<file path="config.mk">
export PLATFORM = ihp-sg13g2
export DESIGN_NAME = alu_share_arbiter
export DESIGN_NICKNAME = d
export VERILOG_FILES = /design/src/rtl/alu_share_arbiter.sv
export SDC_FILE = /design/constraint.sdc
export NUM_CORES = 1
export LEC_CHECK = 0
export BUFFER_PORTS_ARGS = -buffer_cell sg13g2_buf_4
export CAP_MARGIN = 20
export CORE_UTILIZATION = 49
export DETAILED_ROUTE_END_ITERATION = 8
export GPL_ROUTABILITY_DRIVEN = 1
export PLACE_DENSITY = 0.83
export SLEW_MARGIN = 20
export SYNTH_ARGS = -nofsm -noshare
export SYNTH_HDL_FRONTEND = slang
export SYNTH_SLANG_ARGS = --single-unit
</file>
<file path="constraint.sdc">
create_clock -name clk -period 1.2 [get_ports clk]
set_input_delay 0.24 -clock clk [delete_from_list [all_inputs] [get_ports clk]]
set_output_delay 0.24 -clock clk [all_outputs]
set_load 0.05 [all_outputs]
</file>
<file path="src/rtl/alu_share_arbiter.sv">
// Two-requester front end for a single shared combinational ALU.
// Arbitrates, issues one registered op per transaction, holds the response and the NZCV flags.
module alu_share_arbiter #(
  parameter int DATA_W  = 32,
  parameter int PRIO_RR = 1
) (
  input  logic              clk,
  input  logic              rst,

  input  logic              req0_valid,
  output logic              req0_ready,
  input  logic [3:0]        req0_op,
  input  logic [DATA_W-1:0] req0_a,
  input  logic [DATA_W-1:0] req0_b,
  input  logic              req0_setflags,

  input  logic              req1_valid,
  output logic              req1_ready,
  input  logic [3:0]        req1_op,
  input  logic [DATA_W-1:0] req1_a,
  input  logic [DATA_W-1:0] req1_b,
  input  logic              req1_setflags,

  output logic              rsp0_valid,
  input  logic              rsp0_ready,
  output logic              rsp1_valid,
  input  logic              rsp1_ready,
  output logic [DATA_W-1:0] rsp_result,
  output logic [3:0]        rsp_flags,
  output logic              rsp_err,

  output logic [3:0]        alu_control,
  output logic [DATA_W-1:0] alu_a,
  output logic [DATA_W-1:0] alu_b,
  input  logic [DATA_W-1:0] alu_result,
  input  logic              alu_n,
  input  logic              alu_z,
  input  logic              alu_c,
  input  logic              alu_v,

  output logic [3:0]        flags_q,
  output logic              busy
);

  typedef enum logic [1:0] {
    IDLE = 2'd0,
    EXEC = 2'd1,
    RESP = 2'd2
  } state_t;

  state_t state_q, state_d;

  logic [3:0]        issue_op;
  logic [DATA_W-1:0] issue_a;
  logic [DATA_W-1:0] issue_b;
  logic              issue_setflags;
  logic              issue_err;
  logic              issue_id;
  logic              last_grant;

  logic              grant_valid;
  logic              grant_id;
  logic              accept;
  logic [3:0]        sel_op;
  logic [DATA_W-1:0] sel_a;
  logic [DATA_W-1:0] sel_b;
  logic              sel_setflags;
  logic              sel_legal;
  logic              rsp_taken;

  function automatic logic op_is_legal(input logic [3:0] op);
    logic legal;
    legal = 1'b0;
    case (op)
      4'd0, 4'd1, 4'd2, 4'd3, 4'd4, 4'd7, 4'd8, 4'd9, 4'd10: legal = 1'b1;
      default:                                                legal = 1'b0;
    endcase
    return legal;
  endfunction

  // With only one valid, the winner is simply the one asking; contention uses the policy.
  always_comb begin
    grant_valid = req0_valid | req1_valid;
    grant_id    = 1'b0;
    if (req0_valid && req1_valid) begin
      grant_id = (PRIO_RR != 0) ? ~last_grant : 1'b0;
    end else if (req1_valid) begin
      grant_id = 1'b1;
    end
  end

  assign accept     = (state_q == IDLE) && grant_valid;
  assign req0_ready = accept && !grant_id;
  assign req1_ready = accept &&  grant_id;

  always_comb begin
    sel_op       = grant_id ? req1_op       : req0_op;
    sel_a        = grant_id ? req1_a        : req0_a;
    sel_b        = grant_id ? req1_b        : req0_b;
    sel_setflags = grant_id ? req1_setflags : req0_setflags;
    sel_legal    = op_is_legal(sel_op);
  end

  assign rsp_taken = issue_id ? rsp1_ready : rsp0_ready;

  always_comb begin
    state_d = state_q;
    case (state_q)
      IDLE:    if (accept)    state_d = EXEC;
      EXEC:                   state_d = RESP;
      RESP:    if (rsp_taken) state_d = IDLE;
      default:                state_d = IDLE;
    endcase
  end

  always_ff @(posedge clk) begin
    if (rst) begin
      state_q <= IDLE;
    end else begin
      state_q <= state_d;
    end
  end

  // Illegal opcodes are latched as op 0 so the ALU sees a benign control word in EXEC.
  always_ff @(posedge clk) begin
    if (rst) begin
      issue_op       <= '0;
      issue_a        <= '0;
      issue_b        <= '0;
      issue_setflags <= 1'b0;
      issue_err      <= 1'b0;
      issue_id       <= 1'b0;
      last_grant     <= 1'b1;
    end else if (accept) begin
      issue_op       <= sel_legal ? sel_op : 4'd0;
      issue_a        <= sel_a;
      issue_b        <= sel_b;
      issue_setflags <= sel_setflags;
      issue_err      <= ~sel_legal;
      issue_id       <= grant_id;
      last_grant     <= grant_id;
    end
  end

  always_ff @(posedge clk) begin
    if (rst) begin
      rsp_result <= '0;
      rsp_flags  <= '0;
      rsp_err    <= 1'b0;
      flags_q    <= '0;
    end else if (state_q == EXEC) begin
      if (issue_err) begin
        rsp_result <= '0;
        rsp_flags  <= '0;
        rsp_err    <= 1'b1;
      end else begin
        rsp_result <= alu_result;
        rsp_flags  <= {alu_n, alu_z, alu_c, alu_v};
        rsp_err    <= 1'b0;
        if (issue_setflags) begin
          flags_q <= {alu_n, alu_z, alu_c, alu_v};
        end
      end
    end
  end

  assign alu_control = issue_op;
  assign alu_a       = issue_a;
  assign alu_b       = issue_b;

  assign rsp0_valid  = (state_q == RESP) && !issue_id;
  assign rsp1_valid  = (state_q == RESP) &&  issue_id;
  assign busy        = (state_q != IDLE);

endmodule

</file>
<file path="ihp-sg13g2_excerpts/config.mk">
# Excerpt of ihp-sg13g2/config.mk
# A value set with ?= is a default, which the design's own settings replace.
export DONT_USE_CELLS += \
sg13g2_lgcp_1 \
sg13g2_sighold \
sg13g2_slgcp_1 \
sg13g2_dfrbp_2
export IO_PLACER_V ?= Metal2
export IO_PLACER_H ?= Metal3
export MIN_ROUTING_LAYER    ?= Metal2
export MAX_ROUTING_LAYER    ?= Metal5
</file>
<file path="ihp-sg13g2_excerpts/tech.lef">
# Excerpt of ihp-sg13g2/lef/sg13g2_tech.lef
LAYER Metal1
  TYPE ROUTING ;
  DIRECTION HORIZONTAL ;
  PITCH 0.42 ;
  WIDTH 0.16 ;
END Metal1
LAYER Metal2
  TYPE ROUTING ;
  DIRECTION VERTICAL ;
  PITCH 0.48 ;
  WIDTH 0.20 ;
END Metal2
LAYER Metal3
  TYPE ROUTING ;
  DIRECTION HORIZONTAL ;
  PITCH 0.42 ;
  WIDTH 0.20 ;
END Metal3
LAYER Metal4
  TYPE ROUTING ;
  DIRECTION VERTICAL ;
  PITCH 0.48 ;
  WIDTH 0.20 ;
END Metal4
LAYER Metal5
  TYPE ROUTING ;
  DIRECTION HORIZONTAL ;
  PITCH 0.42 ;
  WIDTH 0.20 ;
END Metal5
# Excerpt of ihp-sg13g2/lef/sg13g2_stdcell.lef
SITE CoreSite
  CLASS CORE ;
  SIZE 0.48 BY 3.78 ;
END CoreSite
</file>
<file path="ihp-sg13g2_excerpts/setRC.tcl">
# Excerpt of ihp-sg13g2/setRC.tcl
# Resistance in kohm and capacitance in pF, per um of wire. Final timing uses extracted values instead.
set_layer_rc -layer Metal2 -resistance 2.53519E-03 -capacitance 1.69121E-04
set_layer_rc -layer Metal3 -resistance 1.54329E-03 -capacitance 1.82832E-04
set_layer_rc -layer Metal4 -resistance 6.31424E-04 -capacitance 1.66454E-04
set_layer_rc -layer Metal5 -resistance 6.84051E-04 -capacitance 8.57431E-05
set_wire_rc -signal -resistance 2.07259E-03 -capacitance 1.73072E-04
set_wire_rc -clock -resistance 2.48603E-03 -capacitance 1.44812E-04
</file>
<file path="ihp-sg13g2_excerpts/cells.lib">
/* Excerpt of the cell library that the flow read, with its values unchanged. Cells: for some kinds
   of gate, the type with the most instances after synthesis of run 1. Some cells of the worst setup
   path after synthesis of run 1 are included. Delay tables are given for some arcs of that path.
   Further tables are examples, with their first few index points only. Other cells, attributes and
   tables are omitted. */
/* ihp-sg13g2/lib/sg13g2_stdcell_typ_1p20V_25C.lib */
library (sg13g2_stdcell_typ_1p20V_25C) {
  delay_model : table_lookup;
  capacitive_load_unit (1,pf);
  leakage_power_unit : "1pW";
  time_unit : "1ns";
  voltage_unit : "1V";
  nom_temperature : 25;
  nom_voltage : 1.2;
  operating_conditions (sg13g2_stdcell_typ_1p20V_25C) {
    process : 1;
    temperature : 25;
    voltage : 1.2;
  }
  power_lut_template (POWER_7x7ds1) {
    variable_1 : input_transition_time;
    variable_2 : total_output_net_capacitance;
  }
  lu_table_template (TIMING_DELAY_7x7ds1) {
    variable_1 : input_net_transition;
    variable_2 : total_output_net_capacitance;
  }
  power_lut_template (passive_POWER_7x1ds1) {
    variable_1 : input_transition_time;
  }
  cell (sg13g2_a21oi_1) {
    area : 9.072;
    cell_leakage_power : 114.477;
    pin (Y) {
      direction : "output";
      function : "!((A1*A2)+B1)";
      internal_power () {
        related_pin : "B1";
        rise_power (POWER_7x7ds1) {
          index_1 ("0.0186, 0.0966");
          index_2 ("0.001, 0.0234");
          values ( \
            "0.00220478, 0.00264468", \
            "0.00214634, 0.00240001" \
          );
        }
      }
    }
    pin (A1) {
      direction : "input";
      capacitance : 0.00301392;
    }
    pin (A2) {
      direction : "input";
      capacitance : 0.00304949;
    }
    pin (B1) {
      direction : "input";
      capacitance : 0.00287829;
    }
  }
  cell (sg13g2_buf_8) {
    area : 23.5872;
    pin (X) {
      direction : "output";
      function : "A";
      timing () {
        related_pin : "A";
        timing_sense : positive_unate;
        timing_type : combinational;
        cell_rise (TIMING_DELAY_7x7ds1) {
          index_1 ("0.0186, 0.0966, 0.174, 0.3294, 0.6408, 1.263, 2.5074");
          index_2 ("0.001, 0.1872, 0.312, 0.5184, 0.864, 1.44, 2.4");
          values ( \
            "0.0558704, 0.128711, 0.172578, 0.244419, 0.365035, 0.565099, 0.898737", \
            "0.0936785, 0.167695, 0.211413, 0.283443, 0.403843, 0.604508, 0.938082", \
            "0.118276, 0.194256, 0.23788, 0.309986, 0.430223, 0.630608, 0.964049", \
            "0.153844, 0.234287, 0.277558, 0.348997, 0.468887, 0.668695, 1.00243", \
            "0.202884, 0.292883, 0.335451, 0.406911, 0.526009, 0.725633, 1.05896", \
            "0.269509, 0.377137, 0.419155, 0.489546, 0.608051, 0.806617, 1.13888", \
            "0.359444, 0.487487, 0.536873, 0.606497, 0.725066, 0.923544, 1.25452" \
          );
        }
      }
    }
    pin (A) {
      direction : "input";
      capacitance : 0.00856578;
    }
  }
  cell (sg13g2_dfrbpq_1) {
    area : 48.9888;
    cell_leakage_power : 510.516;
    pin (Q) {
      direction : "output";
      function : "IQ";
    }
    pin (CLK) {
      direction : "input";
      capacitance : 0.00276968;
      internal_power () {
        rise_power (passive_POWER_7x1ds1) {
          index_1 ("0.0186, 0.0966");
          values ( \
            "0.0110468, 0.0106605" \
          );
        }
      }
    }
    pin (D) {
      direction : "input";
      capacitance : 0.00141962;
    }
    pin (RESET_B) {
      direction : "input";
      capacitance : 0.00508666;
    }
    ff (IQ,IQN) {
      clear : "RESET_B'";
      clocked_on : "CLK";
      next_state : "D";
    }
  }
  cell (sg13g2_nand2_1) {
    area : 7.2576;
    cell_leakage_power : 81.2456;
    pin (Y) {
      direction : "output";
      function : "!(A*B)";
    }
    pin (A) {
      direction : "input";
      capacitance : 0.00288593;
    }
    pin (B) {
      direction : "input";
      capacitance : 0.00297812;
    }
  }
  cell (sg13g2_nor2_2) {
    area : 10.8864;
    pin (Y) {
      direction : "output";
      function : "!(A+B)";
      timing () {
        related_pin : "A";
        timing_sense : negative_unate;
        timing_type : combinational;
        cell_rise (TIMING_DELAY_7x7ds1) {
          index_1 ("0.0186, 0.0966, 0.174, 0.3294, 0.6408, 1.263, 2.5074");
          index_2 ("0.001, 0.0234, 0.039, 0.0648, 0.108, 0.18, 0.3");
          values ( \
            "0.0393946, 0.106203, 0.15156, 0.226241, 0.351065, 0.55913, 0.905332", \
            "0.0627281, 0.136898, 0.183051, 0.258155, 0.383367, 0.591488, 0.938075", \
            "0.0745904, 0.16073, 0.209575, 0.286174, 0.411712, 0.620061, 0.966714", \
            "0.0886413, 0.198483, 0.254663, 0.338018, 0.468399, 0.678387, 1.02547", \
            "0.103554, 0.253653, 0.325128, 0.424193, 0.570256, 0.792368, 1.14477", \
            "0.12346, 0.326083, 0.422011, 0.551189, 0.728166, 0.984079, 1.36435", \
            "0.151259, 0.4223, 0.551574, 0.725507, 0.961217, 1.27751, 1.72753" \
          );
        }
      }
    }
    pin (A) {
      direction : "input";
      capacitance : 0.00580332;
    }
    pin (B) {
      direction : "input";
      capacitance : 0.00560432;
    }
  }
}
</file>
Word level (Yosys, flattened, before mapping)
Memories as Yosys holds them, arrays and structs flattened.
Cells that the tools add are included.

cells by class
  equal/unequal tests = 4
  mux-type cells = 14
  bitwise gates (word level) = 4
  reduce and logical (&&, ||, !) cells = 12

operators by type and width
  cell                                                                    count
  32-bit 2-to-1 mux                                                       3
  4-bit 2-to-1 mux                                                        3
  1-bit logical AND                                                       6
  2-bit one-hot mux with 3 select lines                                   1
  1-bit 2-to-1 mux                                                        5
  2-bit 2-to-1 mux                                                        2
  2-bit != test (second input constant)                                   2
  1-bit inverter                                                          3
  3-bit AND reduction                                                     1
  2-bit by 1-bit equality test with 1-bit output (second input constant)  1
  2-bit equality test (second input constant)                             1
  1-bit logical NOT                                                       2
  2-bit logical NOT                                                       1
  2-bit AND reduction                                                     1
  2-bit nonzero test                                                      1
  1-bit OR                                                                1

word-level totals
  flip-flop bits (word level) = 115
  bits in read-only memories = 16
  input bits = 180
  output and inout port bits = 114
  word-level logic and storage cells = 47
  memories = 1

memories
  memory           depth  width  rd ports  clocked after memory_dff  wr ports  line  text
  (no name shown)  16     1      1         0                         0         74    case (op)

Logic depth before layout (Yosys ltp)
Gate-level depths: netlist of run 1.
An unclocked memory read counts as a cell.

  depth after elaboration = 5
  depth in mapped cells = 7
  mapped depth without buffers = 5

Least setup slack after synthesis of run 1
No wires, ideal clock.

  path kind = reg2reg
  from = register state_q[1]
  to = register issue_a[5] (netlist: alu_a[5])
  setup time = 0.130 ns
  data arrival time = 0.822 ns
  required time = 1.070 ns
  path slack = 0.249 ns
  stages on the path, launching flop included = 8
  buffers on the path = 2
  clock period less this slack = 0.951 ns
  path through = dfrbpq_1 > nor2_2 > inv_1 > nor2_2 > buf_8 > buf_8 > nor2_1 > nor3_1

on the way
  word-level cells in the longest chain between the ends = 2

ends and longest elaborated chain
  element                 line  text
  start, declared         51    state_t state_q, state_d;
  start signal, assigned  120   state_q <= state_d;
  2-bit logical NOT       92    assign accept = (state_q == IDLE) && grant_valid;
  1-bit logical AND       92
  end signal, assigned    136   issue_a <= sel_a;
  end, declared           54    logic [DATA_W-1:0] issue_a;

No other way between the ends.
A chain may end at the register's enable or synchronous reset.

Worst setup path in the final report of run 1
  from = register state_q[0]
  to = output req0_ready

on the way
  word-level cells in the longest chain between the ends = 3

ends and longest elaborated chain
  element            line  text
  2-bit logical NOT  92
  1-bit logical AND  92
  1-bit logical AND  93    assign req0_ready = accept && !grant_id;
  end, declared      11    output logic req0_ready,

No other way between the ends.

The excerpt's cells in the synthesized netlist of run 1
cells by type
  cell              count  total area (um^2)
  dfrbpq_1          115    5633.7
  a21oi_1           115    1043.3
  nand2_1           96     696.7
  buf_8             20     471.7
  nor2_2            3      32.7
  other types (25)  256    2750.4
  all cells         605    10628.6

Worst setup path after synthesis of run 1, arc by arc
No wires, ideal clock.

start of the path
  path kind = reg2reg
  launch clock arrival = 0.0000 ns

arcs
  cell      arc     edges       slew at the input (ns)  fanout  load (pF)  cell delay (ns)
  dfrbpq_1  CLK->Q  rise->fall  0.0000                  4       0.0132     0.1750
  nor2_2    A->Y    fall->rise  0.0493                  4       0.0112     0.0803
  inv_1     A->Y    rise->fall  0.0684                  2       0.0558     0.1755
  nor2_2    A->Y    fall->rise  0.1758                  1       0.0087     0.1045
  buf_8     A->X    rise->rise  0.0703                  10      0.0367     0.0950
  buf_8     A->X    rise->rise  0.0338                  10      0.0299     0.0746
  nor2_1    B->Y    rise->fall  0.0290                  1       0.0030     0.0298
  nor3_1    B->Y    fall->rise  0.0554                  1       0.0014     0.0869

end of the path
  data arrival time = 0.8216 ns
  required time = 1.0704 ns
  path slack = 0.2488 ns

==> results of run 1 <==
state kept, by name (all words and copies together) (netlist names):
| name | flops |
|---|---|
| alu_a | 32 |
| alu_b | 32 |
| rsp_result | 32 |
| alu_control | 4 |
| flags_q | 4 |
| rsp_flags | 4 |
| state_q | 2 |
| issue_err | 1 |
| issue_id | 1 |
| issue_setflags | 1 |
| last_grant | 1 |
| rsp_err | 1 |
how the worst max path moves through the flow:
stage               depth (start not counted)  slack [ns]        from         end
floorplan                                   7        0.25  state_q[1]    alu_a[5]
global placement                            7        0.05  req1_valid   alu_b[29]
detailed placement                          7        0.04  req1_valid   alu_a[25]
CTS                                         4       -0.03  state_q[1]  req0_ready
global route                                4       -0.08  state_q[1]  req0_ready
finish                                      4       -0.02  state_q[0]  req0_ready
cell type report:
| class | count | area share, % |
|---|---|---|
| Multi-Input combinational cell | 411 | 22.6 |
| Sequential cell | 115 | 32.7 |
| Tie cell | 115 | 4.84 |
| Clock inverter | 13 | 0.410 |
| Clock buffer | 49 | 8.73 |
| Timing Repair Buffer | 393 | 30.0 |
| Inverter | 22 | 0.695 |
critical path: stages (launching register included):
cell and delay [ns]:
dfrbpq_2 0.19, nor2_2 0.09, and3_2 0.18, buf_8 0.09
buf_16 0.07
layer usage:
layer / wire (um) / vias to the layer above
Metal2: 16100 / 2711
Metal3: 13100 / 145
Metal1: - / 3105
Metal5: 4 / -
Metal4: 1040 / 2
kinds of logic (layout without fill, tap and decap cells):
| family | count (synthesis) | count (layout) | share of synthesized area, % |
|---|---|---|---|
| AND/OR/NAND/NOR | 233 | 233 | 20.0 |
| multiplexers | 1 | 1 | 0.171 |
| other | 1 | 115 | 0.0683 |
| XOR/XNOR | 1 | 1 | 0.137 |
| flip-flops | 115 | 115 | 53.0 |
| AO/OA/AOI/OAI | 176 | 176 | 16.1 |
| buffers and inverters | 78 | 477 | 10.5 |
power by group through the flow:
stage | Combinational, mW | Clock, mW | Sequential [mW]
after detailed placement | 2.15 | 0 | 5.78
after global placement | 2.12 | 0 | 5.77
after CTS | 2.21 | 5.55 | 5.75
final | 2.23 | 5.52 | 5.75
after floorplan | 0.892 | 0 | 6.23
after global routing | 2.38 | 5.76 | 5.77
what timing repair did:
action | in CTS | in global routing
setup buffers | 8 | 1
endpoints found under the setup margin | 4 | 34
pin swaps | 3 | 1
resized for setup | 11 | 12
cell usage in the layout, fill, tap and decap left out, drive strengths merged, types with 2 or more instances in the layout:
| cell | Yosys | layout |
|---|---|---|
| nand3 | 2 | 2 |
| o21ai | 4 | 4 |
| and3 | 17 | 17 |
| buf | 56 | 442 |
| nand3b | 38 | 38 |
| nor2b | 6 | 6 |
| nor3 | 33 | 33 |
| nand2b | 11 | 11 |
| nor2 | 23 | 23 |
| inv | 22 | 35 |
| nand2 | 97 | 97 |
| a22oi | 53 | 53 |
| or2 | 2 | 2 |
| and2 | 3 | 3 |
| dfrbpq | 115 | 115 |
| tiehi | 1 | 115 |
| a21oi | 115 | 115 |
| a221oi | 3 | 3 |
==> flow_summary.json, run 1 <==
{
  "syn_inst": 605,
  "critPathRequiredTime_ns": 0.96,
  "ant_nets": 0,
  "std_cell_rows": 38,
  "drv_slew": 0,
  "metal2_usage_pct": 31.1,
  "vias": 5963,
  "period_needed_ns": 1.22,
  "drc": 0,
  "clock.fmax_mhz": 821,
  "clock_path_buffers": 3,
  "grt_use_metal3_pct": 18.6,
  "drt_wl_total_um": 30300,
  "synth_top_cell_by_area": "dfrbpq_1",
  "fp.dieArea_mm2": 0.0332,
  "gp_congestion": 0.621,
  "setup_viol": 2,
  "routed_via_density": 5.33,
  "wire_per_inst_um": 27.1,
  "grt-busiest-layer": "Metal2",
  "syn_area_per_cell_um2": 17.6,
  "p_leak_nw": 415,
  "root_buffer": "buf_8",
  "rr_startpoint": "state_q[0]",
  "final_core_util_pct": 81.7,
  "hp-start": "req1_b[20]",
  "start_kind": "flip-flop",
  "crit_fanout": 3,
  "rsz0062_at_grt": "true",
  "status": "finished, violations left",
  "hpwl_um": 23900,
  "diodes": 0,
  "drv_cap": 0,
  "num-fill-cells": 805,
  "synth_area_mm2": 0.0106,
  "synth_top_flop_cell": "dfrbpq_1",
  "initial_core_util_pct": 50.4,
  "crit_type": "flip-flop to primary output",
  "seq_area_frac_synth_pct": 53.0,
  "die_width_um": 182,
  "ir_drop_mv": 11.1,
  "min_to": "alu_b[20]",
  "p_total_mw": 13.5,
  "finalInstanceArea_mm2": 0.0172,
  "drive_above_1_share_pct": 34.3,
  "numPlacedInstances": 1047,
  "end_kind": "primary output",
  "rr_worst_depth": 7,
  "multi_input_area_mm2": 0.00389,
  "path_clk_slew_ns": 0.02,
  "reg2reg_slack_ns": 0,
  "grt_max_degree": 17,
  "netlist_top_cells_count": "a21oi_1, dfrbpq_1, nand2_1",
  "cts_max_level": 5,
  "clkSinkCount": 115,
  "cts_hold_buf": 0,
  "drt_iter0_drc": 330,
  "hold_slack_ns": 0.0525,
  "ys_ff_latch": 115,
  "grt_pass1_vias": 6361,
  "track_usage_pct": 12.2,
  "rr_endpoint": "alu_b[24]",
  "metal4_usage_pct": 0.405,
  "cts_made_buffers": 49,
  "clockPowerShare_pct": 40.9,
  "placed_cell_area_mm2": 0.0155,
  "critPathArrivalTime_ns": 0.98,
  "grt_pass1_wl_um": 46000,
  "cts_tree": "done",
  "grt_overflow_total": 0,
  "post-place-ws_ns": 0.0368,
  "synth_top_area_share_pct": 53.0,
  "fp.dieH_um": 182,
  "hold_class": "input port to flip-flop",
  "finalSetupTns_ns": -0.0203,
  "whs_path_depth": 3,
  "pin_count": 294,
  "fanout_violations": 1,
  "clk_latency_ns": 0.36,
  "p_per_area_mw_per_mm2": 783,
  "yosysWarnings": 1,
  "portBuffers": 293,
  "power_switching_mw": 2.92,
  "skew_ns": 0.00819,
  "core_area_mm2": 0.0211,
  "pwr-share-seq_pct": 42.6,
  "internal_power_mw": 10.6,
  "worst_pin_slew_ns": 0.236,
  "fin_nets": 1287,
  "period_share_pct": 101,
  "antenna_found_initial": 0,
  "synthTopCellsByArea": "dfrbpq_1, a21oi_1, nand2_1",
  "violations": "max-fanout violations, negative setup slack",
  "seq_area_mm2": 0.00564,
  "relSlewSlack_pct": 90.6,
  "hold_violations": 0,
  "p_comb_share_pct": 16.5,
  "dr.pass1.iters": 4,
  "num_tap_cells": 0,
  "switching_share_pct": 21.7,
  "yosys.cell_types.count": 30,
  "area_growth_pct": 62.2,
  "final_cells": 1118,
  "fin_ws_ns": -0.0173
}
Note: power is estimated with default switching activity, not from simulation.
==> run 2: changes to the inputs <==
--- a/config.mk
+++ b/config.mk
@@ -10,7 +10,7 @@
 export CORE_UTILIZATION = 49
 export DETAILED_ROUTE_END_ITERATION = 8
 export GPL_ROUTABILITY_DRIVEN = 1
-export PLACE_DENSITY = 0.83
+export PLACE_DENSITY = 0.94
 export SLEW_MARGIN = 20
 export SYNTH_ARGS = -nofsm -noshare
 export SYNTH_HDL_FRONTEND = slang
==> run 2 against run 1 <==
The run still ends with max-fanout violations, negative setup slack unresolved. Hold slack lost 0.0070 ns. Total power grew 0.66%. Die area is the same. Sequential power is essentially flat. Critical path depth is the same. Worst setup slack lost 0.030 ns. Utilization grew 0.31 points. Non-clock buffer count is the same.
==> flow_summary.json, run 2 (synthesis gave the netlist of run 1 again) <==
{
  "status": "finished, violations left",
  "violations": "max-fanout violations, negative setup slack",
  "area_growth_pct": 62.8,
  "worst_pin_slew_ns": 0.316,
  "routed_via_density": 5.70,
  "grt_pass1_wl_um": 48400,
  "p_total_mw": 13.6,
  "setup_viol": 6,
  "cts_max_level": 5,
  "period_share_pct": 104,
  "drt_wl_total_um": 32800,
  "clkSinkCount": 115,
  "clk_latency_ns": 0.36,
  "end_kind": "primary output",
  "layout_common_cells": "buf_4, a21oi_1, tiehi",
  "pin_count": 294,
  "p_per_area_mw_per_mm2": 785,
  "num-fill-cells": 721,
  "final_cells": 1118,
  "seq_area_mm2": 0.00564,
  "clock.fmax_mhz": 801,
  "path_clk_slew_ns": 0.02,
  "ant_nets": 0,
  "hpwl_um": 25000,
  "drt_iter0_drc": 505,
  "num_tap_cells": 0,
  "hold_class": "input port to flip-flop",
  "portBuffers": 293,
  "crit_type": "flip-flop to primary output",
  "drc": 0,
  "relSlewSlack_pct": 87.4,
  "grt_max_degree": 17,
  "cts_hold_buf": 0,
  "gp_congestion": 0.604,
  "mostFrequentLayoutCell": "buf_4",
  "rsz0062_at_grt": "true",
  "wl_metal2_um": 16800,
  "antenna_found_initial": 0,
  "cts_made_buffers": 49,
  "period_needed_ns": 1.25,
  "cts_tree": "done",
  "ir_drop_mv": 13.2,
  "wl_metal3_um": 14000,
  "critPathArrivalTime_ns": 1.01,
  "fin_ws_ns": -0.0477,
  "grt_overflow_total": 0,
  "vias": 6372,
  "dr.pass1.iters": 5,
  "drv_cap": 0,
  "diodes": 0,
  "core_area_mm2": 0.0211,
  "fanout_violations": 1,
  "root_buffer": "buf_8",
  "fp.dieH_um": 182,
  "drv_slew": 0,
  "drive_above_1_share_pct": 34.8,
  "track_usage_pct": 13.0,
  "fp.dieArea_mm2": 0.0332,
  "critPathRequiredTime_ns": 0.96,
  "start_kind": "flip-flop",
  "fin_nets": 1287,
  "hold_violations": 0,
  "wire_per_inst_um": 29.3,
  "std_cell_rows": 38,
  "die_width_um": 182,
  "grt_pass1_vias": 6436,
  "initial_core_util_pct": 50.4,
  "clock_path_buffers": 3,
  "skew_ns": 0.00718,
  "numPlacedInstances": 1049,
  "multi_input_area_mm2": 0.00391,
  "crit_fanout": 4,
  "metal4_length_um": 1940,
  "p_leak_nw": 426
}
[run 2: final cells by class]
class / instances / area share [%]
timing repair buffer: 393 / 30.2
clock inverter: 13 / 0.409
inverter: 22 / 0.692
clock buffer: 49 / 8.69
tie: 115 / 4.82
multi-input combinational: 411 / 22.6
sequential: 115 / 32.6
[run 2: power by group]
group | total [mW] | switching, mW | internal, mW
Sequential | 5.74 | 0.131 | 5.61
Clock | 5.55 | 1.58 | 3.97
Combinational | 2.29 | 1.28 | 1.01
Total | 13.6 | 2.99 | 10.6
[run 2: repair_timing]
action	CTS	global route
endpoints found under the setup margin	8	62
cloned	0	0
gates resized for setup	13	19
setup buffers	4	3
endpoints found under the hold margin	0	0
pin swaps	3	4
[run 2: path summary, 6_finish.rpt]
kind              slack (ns)              to  cells past startpoint          start
setup / recovery       -0.05      req0_ready                      4     state_q[1]
hold / removal          0.05       alu_b[31]                      3     req1_b[31]
setup reg to reg       -0.05  rsp_result[14]                      5     state_q[0]
hold reg to reg         0.29   rsp_result[9]                      2  rsp_result[9]
[run 2: per-layer routing]
layer,vias up,share of wire (%),GRT usage (%)
Metal4,3,5.9,0.689
Metal5,-,0.027,0
Metal3,279,43,19.3
Metal1,3111,-,-
Metal2,2979,51,33.9
[run 2: metrics by stage]
step           util (%)  hold slack, ns  area, um^2  setup slack (ns)  TNS (ns)
2_1_floorplan         -           0.313       11500             0.249         0
6_report           82.0          0.0455       17300           -0.0477    -0.166
3_5_place_dp       73.5           0.290       15500           -0.0233   -0.0376
3_3_place_gp       73.5           0.283       15500             0.108         0
5_1_grt            82.0          0.0134       17300           -0.0966    -0.758
4_1_cts            81.5          0.0242       17200           -0.0575    -0.118
[run 2: critical path: stages, from the launching register on]
cell	delay (ns)
dfrbpq_2	0.20
nor2_2	0.12
and3_2	0.18
buf_8	0.08
buf_16	0.07
